`config.mk`:
```
export PLATFORM = asap7
export DESIGN_NAME = alu_operand_stage
export DESIGN_NICKNAME = d
export VERILOG_FILES = /design/src/rtl/alu_operand_stage.sv
export SDC_FILE = /design/constraint.sdc
export NUM_CORES = 1
export LEC_CHECK = 0
export BUFFER_PORTS_ARGS = -buffer_cell BUFx3_ASAP7_75t_R
export CORE_UTILIZATION = 26
export CORNER = TC
export DETAILED_ROUTE_END_ITERATION = 10
export GPL_ROUTABILITY_DRIVEN = 0
export SYNTH_ARGS = -nofsm -noshare
export SYNTH_HDL_FRONTEND = slang
export SYNTH_SLANG_ARGS = --single-unit
export TNS_END_PERCENT = 10
```
`constraint.sdc`:
```
# times in ps, capacitances in fF
create_clock -name clock -period 1080 [get_ports clock]
set_input_delay 108 -clock clock [delete_from_list [all_inputs] [get_ports clock]]
set_output_delay 108 -clock clock [all_outputs]
set_load 10 [all_outputs]
```
`src/rtl/alu_operand_stage.sv`:
```
// alu_operand_stage: two-entry (head + skid) operand staging buffer in front of
// the execute-stage ALU. Operands are resolved against the MEM and WB forwarding
// buses at capture, and held entries keep snooping those buses while stalled.
// in_ready and out_valid are decoded purely from registered occupancy state, so
// ALU back-pressure never reaches decode through a combinational path.
module alu_operand_stage #(
    parameter int DATA_WIDTH     = 32,
    parameter int REG_ADDR_WIDTH = 5,
    parameter int OP_WIDTH       = 5
) (
    input  logic                      clock,
    input  logic                      reset,
    input  logic                      flush,
    input  logic                      in_valid,
    output logic                      in_ready,
    input  logic [OP_WIDTH-1:0]       in_op,
    input  logic [REG_ADDR_WIDTH-1:0] in_rs1,
    input  logic [REG_ADDR_WIDTH-1:0] in_rs2,
    input  logic [REG_ADDR_WIDTH-1:0] in_rd,
    input  logic [DATA_WIDTH-1:0]     in_rs1_data,
    input  logic [DATA_WIDTH-1:0]     in_rs2_data,
    input  logic [DATA_WIDTH-1:0]     in_imm,
    input  logic                      in_use_imm,
    input  logic                      fwd_mem_valid,
    input  logic [REG_ADDR_WIDTH-1:0] fwd_mem_rd,
    input  logic [DATA_WIDTH-1:0]     fwd_mem_data,
    input  logic                      fwd_wb_valid,
    input  logic [REG_ADDR_WIDTH-1:0] fwd_wb_rd,
    input  logic [DATA_WIDTH-1:0]     fwd_wb_data,
    output logic                      out_valid,
    input  logic                      out_ready,
    output logic [OP_WIDTH-1:0]       out_op,
    output logic [REG_ADDR_WIDTH-1:0] out_rd,
    output logic [DATA_WIDTH-1:0]     out_a,
    output logic [DATA_WIDTH-1:0]     out_b
);

    typedef enum logic [1:0] {
        EMPTY = 2'd0,
        ONE   = 2'd1,
        FULL  = 2'd2
    } state_t;

    typedef struct packed {
        logic [OP_WIDTH-1:0]       op;
        logic [REG_ADDR_WIDTH-1:0] rd;
        logic [REG_ADDR_WIDTH-1:0] rs1;
        logic [REG_ADDR_WIDTH-1:0] rs2;
        logic                      use_imm;
        logic [DATA_WIDTH-1:0]     a;
        logic [DATA_WIDTH-1:0]     b;
    } entry_t;

    state_t state;
    entry_t head;
    entry_t skid;
    entry_t cap_entry;
    entry_t head_snoop;
    entry_t skid_snoop;
    logic   push;
    logic   pop;

    // MEM wins over WB; register 0 never forwards, so the current value stands.
    function automatic logic [DATA_WIDTH-1:0] resolve(
        input logic [REG_ADDR_WIDTH-1:0] rs,
        input logic [DATA_WIDTH-1:0]     cur,
        input logic                      mem_v,
        input logic [REG_ADDR_WIDTH-1:0] mem_rd,
        input logic [DATA_WIDTH-1:0]     mem_data,
        input logic                      wb_v,
        input logic [REG_ADDR_WIDTH-1:0] wb_rd,
        input logic [DATA_WIDTH-1:0]     wb_data
    );
        logic [DATA_WIDTH-1:0] res;
        res = cur;
        if (rs != '0) begin
            if (mem_v && (mem_rd == rs)) begin
                res = mem_data;
            end else if (wb_v && (wb_rd == rs)) begin
                res = wb_data;
            end
        end
        return res;
    endfunction

    assign in_ready  = (state != FULL);
    assign out_valid = (state != EMPTY);
    assign out_op    = head.op;
    assign out_rd    = head.rd;
    assign out_a     = head.a;
    assign out_b     = head.b;

    assign push = in_valid & in_ready & ~flush;
    assign pop  = out_valid & out_ready;

    // Build the entry offered by decode with its operands already forwarded.
    always_comb begin
        cap_entry         = '0;
        cap_entry.op      = in_op;
        cap_entry.rd      = in_rd;
        cap_entry.rs1     = in_rs1;
        cap_entry.rs2     = in_rs2;
        cap_entry.use_imm = in_use_imm;
        cap_entry.a       = resolve(in_rs1, in_rs1_data,
                                    fwd_mem_valid, fwd_mem_rd, fwd_mem_data,
                                    fwd_wb_valid, fwd_wb_rd, fwd_wb_data);
        cap_entry.b       = in_use_imm ? in_imm :
                            resolve(in_rs2, in_rs2_data,
                                    fwd_mem_valid, fwd_mem_rd, fwd_mem_data,
                                    fwd_wb_valid, fwd_wb_rd, fwd_wb_data);
    end

    // Refresh held operands from this cycle's forwarding buses; immediates stay put.
    always_comb begin
        head_snoop   = head;
        skid_snoop   = skid;
        head_snoop.a = resolve(head.rs1, head.a,
                               fwd_mem_valid, fwd_mem_rd, fwd_mem_data,
                               fwd_wb_valid, fwd_wb_rd, fwd_wb_data);
        skid_snoop.a = resolve(skid.rs1, skid.a,
                               fwd_mem_valid, fwd_mem_rd, fwd_mem_data,
                               fwd_wb_valid, fwd_wb_rd, fwd_wb_data);
        if (!head.use_imm) begin
            head_snoop.b = resolve(head.rs2, head.b,
                                   fwd_mem_valid, fwd_mem_rd, fwd_mem_data,
                                   fwd_wb_valid, fwd_wb_rd, fwd_wb_data);
        end
        if (!skid.use_imm) begin
            skid_snoop.b = resolve(skid.rs2, skid.b,
                                   fwd_mem_valid, fwd_mem_rd, fwd_mem_data,
                                   fwd_wb_valid, fwd_wb_rd, fwd_wb_data);
        end
    end

    // Occupancy FSM and entry storage; entries default to their snooped values.
    always_ff @(posedge clock or posedge reset) begin
        if (reset) begin
            state <= EMPTY;
            head  <= '0;
            skid  <= '0;
        end else begin
            head <= head_snoop;
            skid <= skid_snoop;
            if (flush) begin
                state <= EMPTY;
            end else begin
                unique case (state)
                    EMPTY: begin
                        if (push) begin
                            head  <= cap_entry;
                            state <= ONE;
                        end
                    end
                    ONE: begin
                        if (push && pop) begin
                            head <= cap_entry;
                        end else if (push) begin
                            skid  <= cap_entry;
                            state <= FULL;
                        end else if (pop) begin
                            state <= EMPTY;
                        end
                    end
                    FULL: begin
                        if (pop) begin
                            head  <= skid_snoop;
                            state <= ONE;
                        end
                    end
                    default: begin
                        state <= EMPTY;
                    end
                endcase
            end
        end
    end

endmodule

```
==> key figures, run 1 <==
Synthesis
  • Netlist Area Pre-Place: 208.7 µm²
  • Yosys top cell area share: 31.24%
  • Sequential area share after synthesis: 31.24%
  • Mapped Cells: 1,536
  • Syn avg cell area: 0.1359 µm²
  • Leading area contributor after synthesis: DFFASRHQNx1
  • Top_reg_cell synth: DFFASRHQNx1
  • Ranking of synthesized cells by area: DFFASRHQNx1, AO22x1, AO221x1
  • Post-synth cell types: 44
  • Post-synthesis register bit count: 172
  • Yosys synthesis warning count: 1
  • Fraction of registers with async set/reset: 100.0%

Timing
  • Setup violators final: 0
  • Fin crit period: 542.4 ps
  • Fmax: 1844 MHz
  • Final hold violations: 0
  • Slew Limit Fails: 0
  • Rel. slew slack: 10.53%
  • Final Skew: 9.746 ps
  • Final Cycle Share: 50.22%
  • RSZ-0062 raised after global routing: false
  • Fin Setup TNS: 0 ps
  • Pin slew with the least headroom to its limit: 286.3 ps

Die
  • Chip width: 30.33 µm
  • Initial Util: 26.27%
  • Die Ht: 30.33 µm
  • Area of the die: 920.0 µm²
  • Core area: 794.6 µm²
  • Core Rows: 104
  • Top-level port count: 274

Cells and area
  • NumNets Final: 1,980
  • Commonest non-fill, non-tap cell in the layout: BUFx3
  • Most frequent cells in the layout: BUFx3, INVx1, DFFASRHQNx1, TIEHIx1, AO22x1
  • Area Overhead vs Synth: 14.16%
  • Antenna diodes: 0
  • Share of cells above drive strength 1: 42.79%
  • Final std cells w/o fill: 2,056

Power and ir drop
  • Max VDD drop: 1.127 mV
  • PD cells: 4101 nW/µm²
  • Leakage power figure: 164.0 nW

Critical path
  • R2r worst-path depth: 7
  • Kind of end point of the critical path: flip-flop
  • Data arrival, critical path: 602 ps
  • Crit path launch type: flip-flop
  • Type of the worst setup path: flip-flop to flip-flop
  • Worst endpoint required time: 1140 ps
  • Maximum fanout along the worst path: 33

Run status
  • Status: finished clean

GRT
  • Global-route wire length before repair: 11.13 mm
  • Tot GR Track Use: 10.16%
  • Vias in the first global route: 16,430
  • Largest net degree at the start of global routing: 77
  • GR Overflow Total: 0

Detailed routing
  • Drt total wl: 8.049 mm
  • Initial DRC Count: 685
  • Routed vias/inst: 9.107
  • Via count: 18,720
  • DRC Markers: 0
  • Final ANT Viol Nets: 0
  • Wire length per cell: 3.915 µm
  • First drt pass iteration count: 4

Clock network
  • Clock root buffer: BUFx8
  • Skew-Pair Late Insertion Delay: 85 ps
  • TritonCTS clock tree: done
  • CTS Buf Count: 17
  • CTS resizes: 0
  • Clock Path Buffers: 2
  • CTS Sinks: 172
  • H-tree depth: 4
  • Hold buffers post-CTS: 0
  • Clk slew on worst S/H paths: 15 ps
  • Setup Fix Bufs, Post-CTS: 0

Place
  • DP HPWL: 5.134 mm
  • Number of instances in the placed design: 2,024
  • IO buf count: 273

Job
  • Max-Cap Viols: 0

Min path
  • Min-Delay Path Class: primary input to asynchronous set/reset pin
[registers in the layout, summed over array words and instances (netlist names)]
register and flops:
out_rd 5, state 2, out_a 32, out_b 32
skid 85, out_op 5, head 11
[cell type report]
type	count	area [µm²]
Clock buffer	21	5.992
Clock inverter	11	1.779
Fill cell	3651	556.3
Inverter	196	8.719
Multi-Input combinational cell	934	116.1
Sequential cell	172	65.20
Tap cell	261	7.611
Tie cell	172	7.523
Timing Repair Buffer	289	25.28
[worst max-delay path: stages, from the launching register on]
cell and delay [ps]:
DFFASRHQNx1 77, XNOR2x2 37, OR4x1 19, NOR2x1 95
OAI21x1 166, AO22x1 64, OR2x2 22, OA21x2 22
[Yosys cell counts, drive strengths merged (4+ instances only)]
cell type,number
BUF,233
INV,196
DFFASRHQN,172
AO22,161
AO221,117
NAND2,83
OA21,80
OA211,71
OA22,67
OR2,59
AO21,42
AND2,37
AND5,35
AO32,32
AO222,31
OA31,29
XNOR2,24
XOR2,11
AOI22,10
OAI21,10
NOR2,7
OR3,7
OR4,6
AND3,4
[power breakdown]
| group | internal [mW] | leakage (nW) | switching [mW] |
|---|---|---|---|
| Sequential | 0.266 | 29.8 | 0.0430 |
| Clock | 0.123 | 10.9 | 0.0928 |
| Combinational | 0.211 | 123 | 0.240 |
| Total | 0.601 | 164 | 0.376 |
[path summary, 6_finish.rpt]
check                          from       end  slack (ps)
max                        skid[72]  skid[43]         538
min                           reset  skid[54]          40
max reg2reg                skid[72]  skid[43]         538
min reg2reg                skid[81]  skid[81]          72
max in group asynchronous     reset   skid[3]         817
min in group clock            flush  state[1]          47
[logic make-up (layout without fill, tap and decap cells)]
logic type,Yosys count,in the layout,share of synthesized area [%]
AOI/OAI and AO/OA,654,654,41.84
xor gates and xnor gates,35,35,2.746
buffers and inverters,429,517,13.11
DFF,172,172,31.24
other,1,172,0.02096
and+or+nand+nor,245,245,11.05
[metal layers]
metal	vias up	wire, µm	GRT usage (%)	part of all wire (%)
M1	6030	-	-	-
M2	10420	2780	22.17	35
M3	1932	3641	19.31	45
M4	340	1127	4.284	14
M5	2	499	4.223	6.2
M6	0	0	0	0
M7	-	0	0	0
[per-stage QoR]
step / instance area (µm²) / setup WS [ps] / hold WS (ps) / power, mW / utilization [%]
floorplan: 216.2 / 503.1 / 70.54 / 0.6880 / -
global placement: 230.5 / 495.0 / 72.27 / 0.7562 / 29.01
detailed placement: 230.5 / 494.5 / 72.15 / 0.7600 / 29.01
CTS: 238.3 / 548.3 / 39.53 / 0.9764 / 29.99
global route: 238.3 / 533.8 / 39.96 / 1.004 / 29.99
finish: 238.3 / 537.6 / 39.69 / 0.9771 / 29.99
(Power assumes the default switching activity.)
==> run 2: changes to the inputs <==
clock period = 552 ps   (was 1080 ps; I/O delays follow)
==> key figures, run 2 (synthesized netlist as in run 1, its figures left out) <==
Cells and area
  • NumNets Final: 2,000
  • Max reg flops: 85
  • Final Cell Area: 240.4 µm²
  • Antenna diodes: 0
  • Area Overhead vs Synth: 15.17%
  • Most frequent cells in the layout: BUFx3, INVx1, DFFASRHQNx1, TIEHIx1, AO22x1
  • Largest Register: skid
  • Share of cells above drive strength 1: 43.38%
  • Commonest non-fill, non-tap cell in the layout: BUFx3

Power and ir drop
  • Sw power: 0.7350 mW
  • Clock network power share: 22.0%
  • Leakage power figure: 168.5 nW
  • Internal Power: 1.178 mW
  • Sequential power share: 31.3%
  • Switching portion of total power: 38.42%
  • PD cells: 7959 nW/µm²
  • Comb pwr share: 46.7%
  • Max VDD drop: 2.423 mV
  • Final Power: 1.913 mW

GRT
  • GR Overflow Total: 0
  • Largest net degree at the start of global routing: 77
  • Tot GR Track Use: 10.25%
  • Global-route wire length before repair: 11.14 mm
  • Vias in the first global route: 16,540

Critical path
  • FF-to-FF End: out_b[9]
  • CP cell instances: XNOR2x2, OR4x1, OR3x1, BUFx6f, AO21x2, NAND2x1, OA211x2, AO221x1
  • R2r worst-path depth: 8
  • Worst endpoint required time: 615 ps
  • Maximum fanout along the worst path: 34
  • CP max stage cell: AO21x2
  • Launch point of the worst reg-to-reg path: head[65]
  • Kind of end point of the critical path: flip-flop
  • R2R setup slack: 97 ps
  • Type of the worst setup path: flip-flop to flip-flop
  • Crit path launch type: flip-flop
  • Data arrival, critical path: 517 ps
  • Worst path max stage delay: 95 ps
  • Crit path launch: head[65]
  • CP endpoint: out_b[9]

Timing
  • Min Hold Slack: 8.934 ps
  • Final Skew: 7.009 ps
  • Setup violators final: 0
  • Fin crit period: 454.7 ps
  • Fmax: 2199 MHz
  • Slew Limit Fails: 0
  • Fin Setup TNS: 0 ps
  • Rel. slew slack: 16.07%
  • Pin slew with the least headroom to its limit: 268.6 ps
  • Final Cycle Share: 82.38%
  • RSZ-0062 raised after global routing: false
  • Final hold violations: 0

Detailed routing
  • Drt total wl: 8.094 mm
  • First drt pass iteration count: 5
  • DRC Markers: 0
  • Via count: 18,830
  • Routed vias/inst: 9.073
  • Wire length per cell: 3.901 µm
  • Initial DRC Count: 706
  • Final ANT Viol Nets: 0

Place
  • DP HPWL: 5.251 mm
  • Placed Instance Area: 232.5 µm²
  • IO buf count: 273

Job
  • Max-Cap Viols: 0

Die
  • Area of the die: 920.0 µm²
  • Core Rows: 104
  • Top-level port count: 274
  • Chip width: 30.33 µm
  • Die Ht: 30.33 µm
  • Initial Util: 26.27%
  • Core area: 794.6 µm²

Run status
  • Status: finished clean

Clock network
  • Clk slew on worst S/H paths: 14 ps
  • Clock Path Buffers: 2
  • TritonCTS clock tree: done
  • Setup Fix Bufs, Post-CTS: 0
  • H-tree depth: 4
  • CTS Sinks: 172
  • CTS Buf Count: 17
  • Clock root buffer: BUFx8
  • Skew-Pair Late Insertion Delay: 84 ps

Min path
  • Min-Delay Path Class: primary input to flip-flop
==> run 2: cell types whose count changed in the layout (fill, tap and decap cells not counted), sizes merged <==
cell,delta
BUF,+21
INV,-2
==> run 2: worst min path at each step <==
stage                  start       end  slack [ps]  depth (start not counted)
floorplan              flush  state[1]          62                          2
global placement    skid[75]  skid[75]          72                          2
detailed placement  skid[82]  skid[82]          72                          2
CTS                 in_op[4]  skid[84]           4                          3
global route        in_op[4]  skid[84]           2                          3
finish              in_op[4]  skid[84]           9                          3
==> run 2: cell type report <==
type                            count  area (µm²)
Timing Repair Buffer              309       27.51
Tie cell                          172       7.523
Fill cell                        3566       554.2
Sequential cell                   172       65.20
Clock buffer                       22       6.080
Inverter                          196       8.719
Clock inverter                      9       1.575
Tap cell                          261       7.611
Multi-Input combinational cell    934       116.1
==> run 2: power groups by stage <==
stage	Sequential [mW]	Clock, mW	Combinational [mW]
floorplan	0.592	0	0.754
global placement	0.605	0	0.876
detailed placement	0.605	0	0.885
CTS	0.599	0.422	0.889
global route	0.606	0.434	0.923
finish	0.599	0.421	0.894
==> run 2: through the flow <==
step | cells | worst slack, ps | utilization [%]
finish | 2075 | 97.28 | 30.25
detailed placement | 2041 | 106.4 | 29.26
global route | 2075 | 84.39 | 30.25
floorplan | 1707 | 27.88 | -
global placement | 2041 | 114.1 | 29.26
CTS | 2074 | 106.7 | 30.24
==> run 2: what timing repair did <==
item                                    4_1_cts  5_1_grt
resized for setup                             0        0
hold endpoints to repair                      1        9
hold buffers                                  2        1
endpoints found under the setup margin        0        0
==> run 2: routing by layer <==
layer	track usage (%)	vias up	wire length (µm)
M1	-	6071	-
M6	0	2	6
M5	3.673	10	424
M3	19.86	1906	3778
M4	5.064	344	1162
M2	21.72	10490	2718
M7	0.04207	-	3
==> run 2: critical path: cells and delay by family (launching register included) <==
family / cells / cell delay [ps]
buffers and inverters: 1 / 32
and+or+nand+nor: 3 / 107
xor gates and xnor gates: 1 / 43
DFF: 1 / 74
AOI/OAI and AO/OA: 3 / 148
==> run 3: changes to the inputs <==
ABC_AREA = 1   (was not set)
clock period = 364 ps   (was 552 ps; I/O delays follow)
==> key figures, run 3 <==
Run status
  • Status: finished, violations left
  • Failing checks: max-slew violations

Critical path
  • CP cell instances: XOR2x2, NAND3x1, NOR2x1, BUFx10, AOI21x1, OAI21x1, AOI21x1, AOI21x1, OAI21x1, BUFx2
  • Data arrival, critical path: 427 ps
  • R2R setup slack: 5 ps
  • Maximum fanout along the worst path: 22
  • CP max stage cell: DFFASRHQNx1
  • Launch point of the worst reg-to-reg path: skid[65]
  • Type of the worst setup path: flip-flop to flip-flop
  • Buf+Inv Stages, Crit Path: 2
  • Crit. path cell count: 10
  • R2r worst-path depth: 10
  • Most used cell, CP: AOI21x1
  • Crit path launch type: flip-flop
  • Worst path max stage delay: 63 ps
  • Kind of end point of the critical path: flip-flop
  • Worst endpoint required time: 432 ps
  • FF-to-FF End: out_b[15]
  • Crit path max-delay family: compound AO/OA/AOI/OAI gates

Place
  • IO buf count: 273
  • DP HPWL: 6.754 mm
  • Place WS: 29.61 ps
  • Number of instances in the placed design: 2,842
  • Placed Instance Area: 295.7 µm²

Detailed routing
  • Initial DRC Count: 261
  • Drt total wl: 9.249 mm
  • Wire length per cell: 3.023 µm
  • Routed vias/inst: 7.488
  • DRC Markers: 0
  • First drt pass iteration count: 4
  • M2 WL: 3.444 mm
  • Final ANT Viol Nets: 0
  • Via count: 22,910
  • Routed length on M4: 1.063 mm
  • M3 routed WL: 4.416 mm

Cells and area
  • Final std cells w/o fill: 3,060
  • Largest Register: skid
  • Area Overhead vs Synth: 20.71%
  • Max reg flops: 85
  • Antenna diodes: 0
  • Multi-input gate area: 164.9 µm²
  • Share of cells above drive strength 1: 29.89%
  • Fillers: 4,997
  • Finished Core Util: 31.65%
  • Final Cell Area: 317.5 µm²
  • Seq. cell area: 65.20 µm²
  • NumNets Final: 2,952
  • Most frequent cells in the layout: AOI21x1, BUFx3, INVx1
  • Commonest non-fill, non-tap cell in the layout: AOI21x1

Clock network
  • Clock Path Buffers: 2
  • CTS Sinks: 172
  • Clock root buffer: BUFx8
  • Skew-Pair Late Insertion Delay: 87 ps
  • TritonCTS clock tree: done
  • H-tree depth: 4
  • CTS Buf Count: 17
  • Clk slew on worst S/H paths: 15 ps

Timing
  • RSZ-0062 raised after global routing: true
  • Slack of the critical path: 5.259 ps
  • Setup violators final: 0
  • Fmax: 2788 MHz
  • Final hold violations: 0
  • Slew Limit Fails: 6
  • Final Cycle Share: 98.56%
  • Pin slew with the least headroom to its limit: 321.7 ps
  • Final Skew: 10.09 ps
  • Min Hold Slack: 3.317 ps
  • Rel. slew slack: -0.5367%
  • Fin crit period: 358.7 ps

Synthesis
  • Ranking of synthesized cells by area: DFFASRHQNx1, AOI21x1, OAI21x1
  • Sequential area share after synthesis: 24.79%
  • Syn avg cell area: 0.1169 µm²
  • Mapped Cells: 2,250
  • Yosys synthesis warning count: 1
  • Count leader, synth: AOI21x1
  • Leading area contributor after synthesis: DFFASRHQNx1
  • Post-synth cell types: 34
  • Yosys top cell area share: 24.79%
  • Fraction of registers with async set/reset: 100.0%
  • Top_reg_cell synth: DFFASRHQNx1
  • Netlist Area Pre-Place: 263.0 µm²
  • Post-synthesis register bit count: 172
  • Commonest cells in the netlist: AOI21x1, INVx1, OAI21x1

Power and ir drop
  • Max VDD drop: 4.860 mV
  • PD cells: 12,190 nW/µm²
  • Leakage power figure: 261.9 nW

Die
  • Top-level port count: 274
  • Area of the die: 1143 µm²
  • Core area: 1003 µm²
  • Core Rows: 117
  • Chip width: 33.80 µm
  • Initial Util: 26.22%
  • Die Ht: 33.80 µm

Min path
  • Min-Delay Path Class: primary input to flip-flop
  • Hold Path Depth: 5
  • HP Start: in_rs1_data[17]
  • Hold Path Sink: skid[49]

GRT
  • Tot GR Track Use: 9.625%
  • Vias in the first global route: 20,190
  • Largest net degree at the start of global routing: 66
  • GR Overflow Total: 0
  • Global-route wire length before repair: 13.09 mm

Job
  • Max-Cap Viols: 0
run 3: changes by cell type after synthesis, sizes merged, moves of 37 or more:
cell	change
AOI21	+353
OAI21	+251
AO21	+182
AO22	-161
NOR2	+136
AO221	-117
INV	+100
OA211	-70
NOR3	+66
OA22	-66
NAND2	+65
OR3	+60
OR2	-59
AND2	+37
run 3: per-stage QoR:
stage,TNS (ps),power [mW]
global route,-0.4105,3.999
finish,0,3.870
CTS,0,3.872
global placement,0,3.129
floorplan,0,2.812
detailed placement,0,3.140
run 3: final cells by class:
cell class,instances,area share (%)
multi-input combinational,1528,51.94
tap,293,2.691
timing repair buffer,567,15.74
clock buffer,21,1.929
sequential,172,20.54
inverter,296,4.170
clock inverter,11,0.6246
tie,172,2.370
run 3: logic make-up (layout without fill, tap and decap cells):
kind of cell | count (synthesis) | after routing | synth area share (%)
compound gates | 941 | 941 | 39.01
xor+xnor | 59 | 59 | 3.626
buf+inv | 549 | 895 | 12.51
flops | 172 | 172 | 24.79
other cells | 1 | 172 | 0.01663
simple gates | 528 | 528 | 20.05
run 3: worst max path at each step:
stage	startpoint	to	slack, ps
2_1_floorplan	state[1]	out_b[10]	48
3_3_place_gp	fwd_mem_rd[4]	out_b[18]	34
3_5_place_dp	fwd_mem_rd[2]	out_b[18]	30
4_1_cts	head[69]	out_b[15]	5
5_1_grt	head[69]	out_b[22]	-0.2
6_report	skid[65]	out_b[15]	5
run 3: layer usage:
| layer | GRT usage, % | up-vias | part of all wire (%) |
|---|---|---|---|
| M1 | - | 8178 | - |
| M5 | 2.594 | 2 | 3.5 |
| M2 | 21.92 | 12790 | 37 |
| M3 | 19.15 | 1710 | 48 |
| M6 | 0 | 0 | 0 |
| M7 | 0 | - | 0 |
| M4 | 3.314 | 235 | 11 |
run 3: worst register-to-register path, stage delays in order, from the launching register on:
cell         delay [ps]
DFFASRHQNx1          63
XOR2x2               35
NAND3x1              17
NOR2x1               45
BUFx10               51
AOI21x1              36
OAI21x1              19
AOI21x1              18
AOI21x1              14
OAI21x1              16
BUFx2                28
run 3: report_power, final:
part	switching [mW]	internal [mW]
clock	0.285	0.376
sequential	0.124	0.874
combinational	1.35	0.865
run 3: what timing repair did:
item	in CTS	in global routing
endpoints found under the setup margin	0	12
resized for setup	0	2
hold buffers	174	8
endpoints found under the hold margin	171	8
setup buffers	0	4
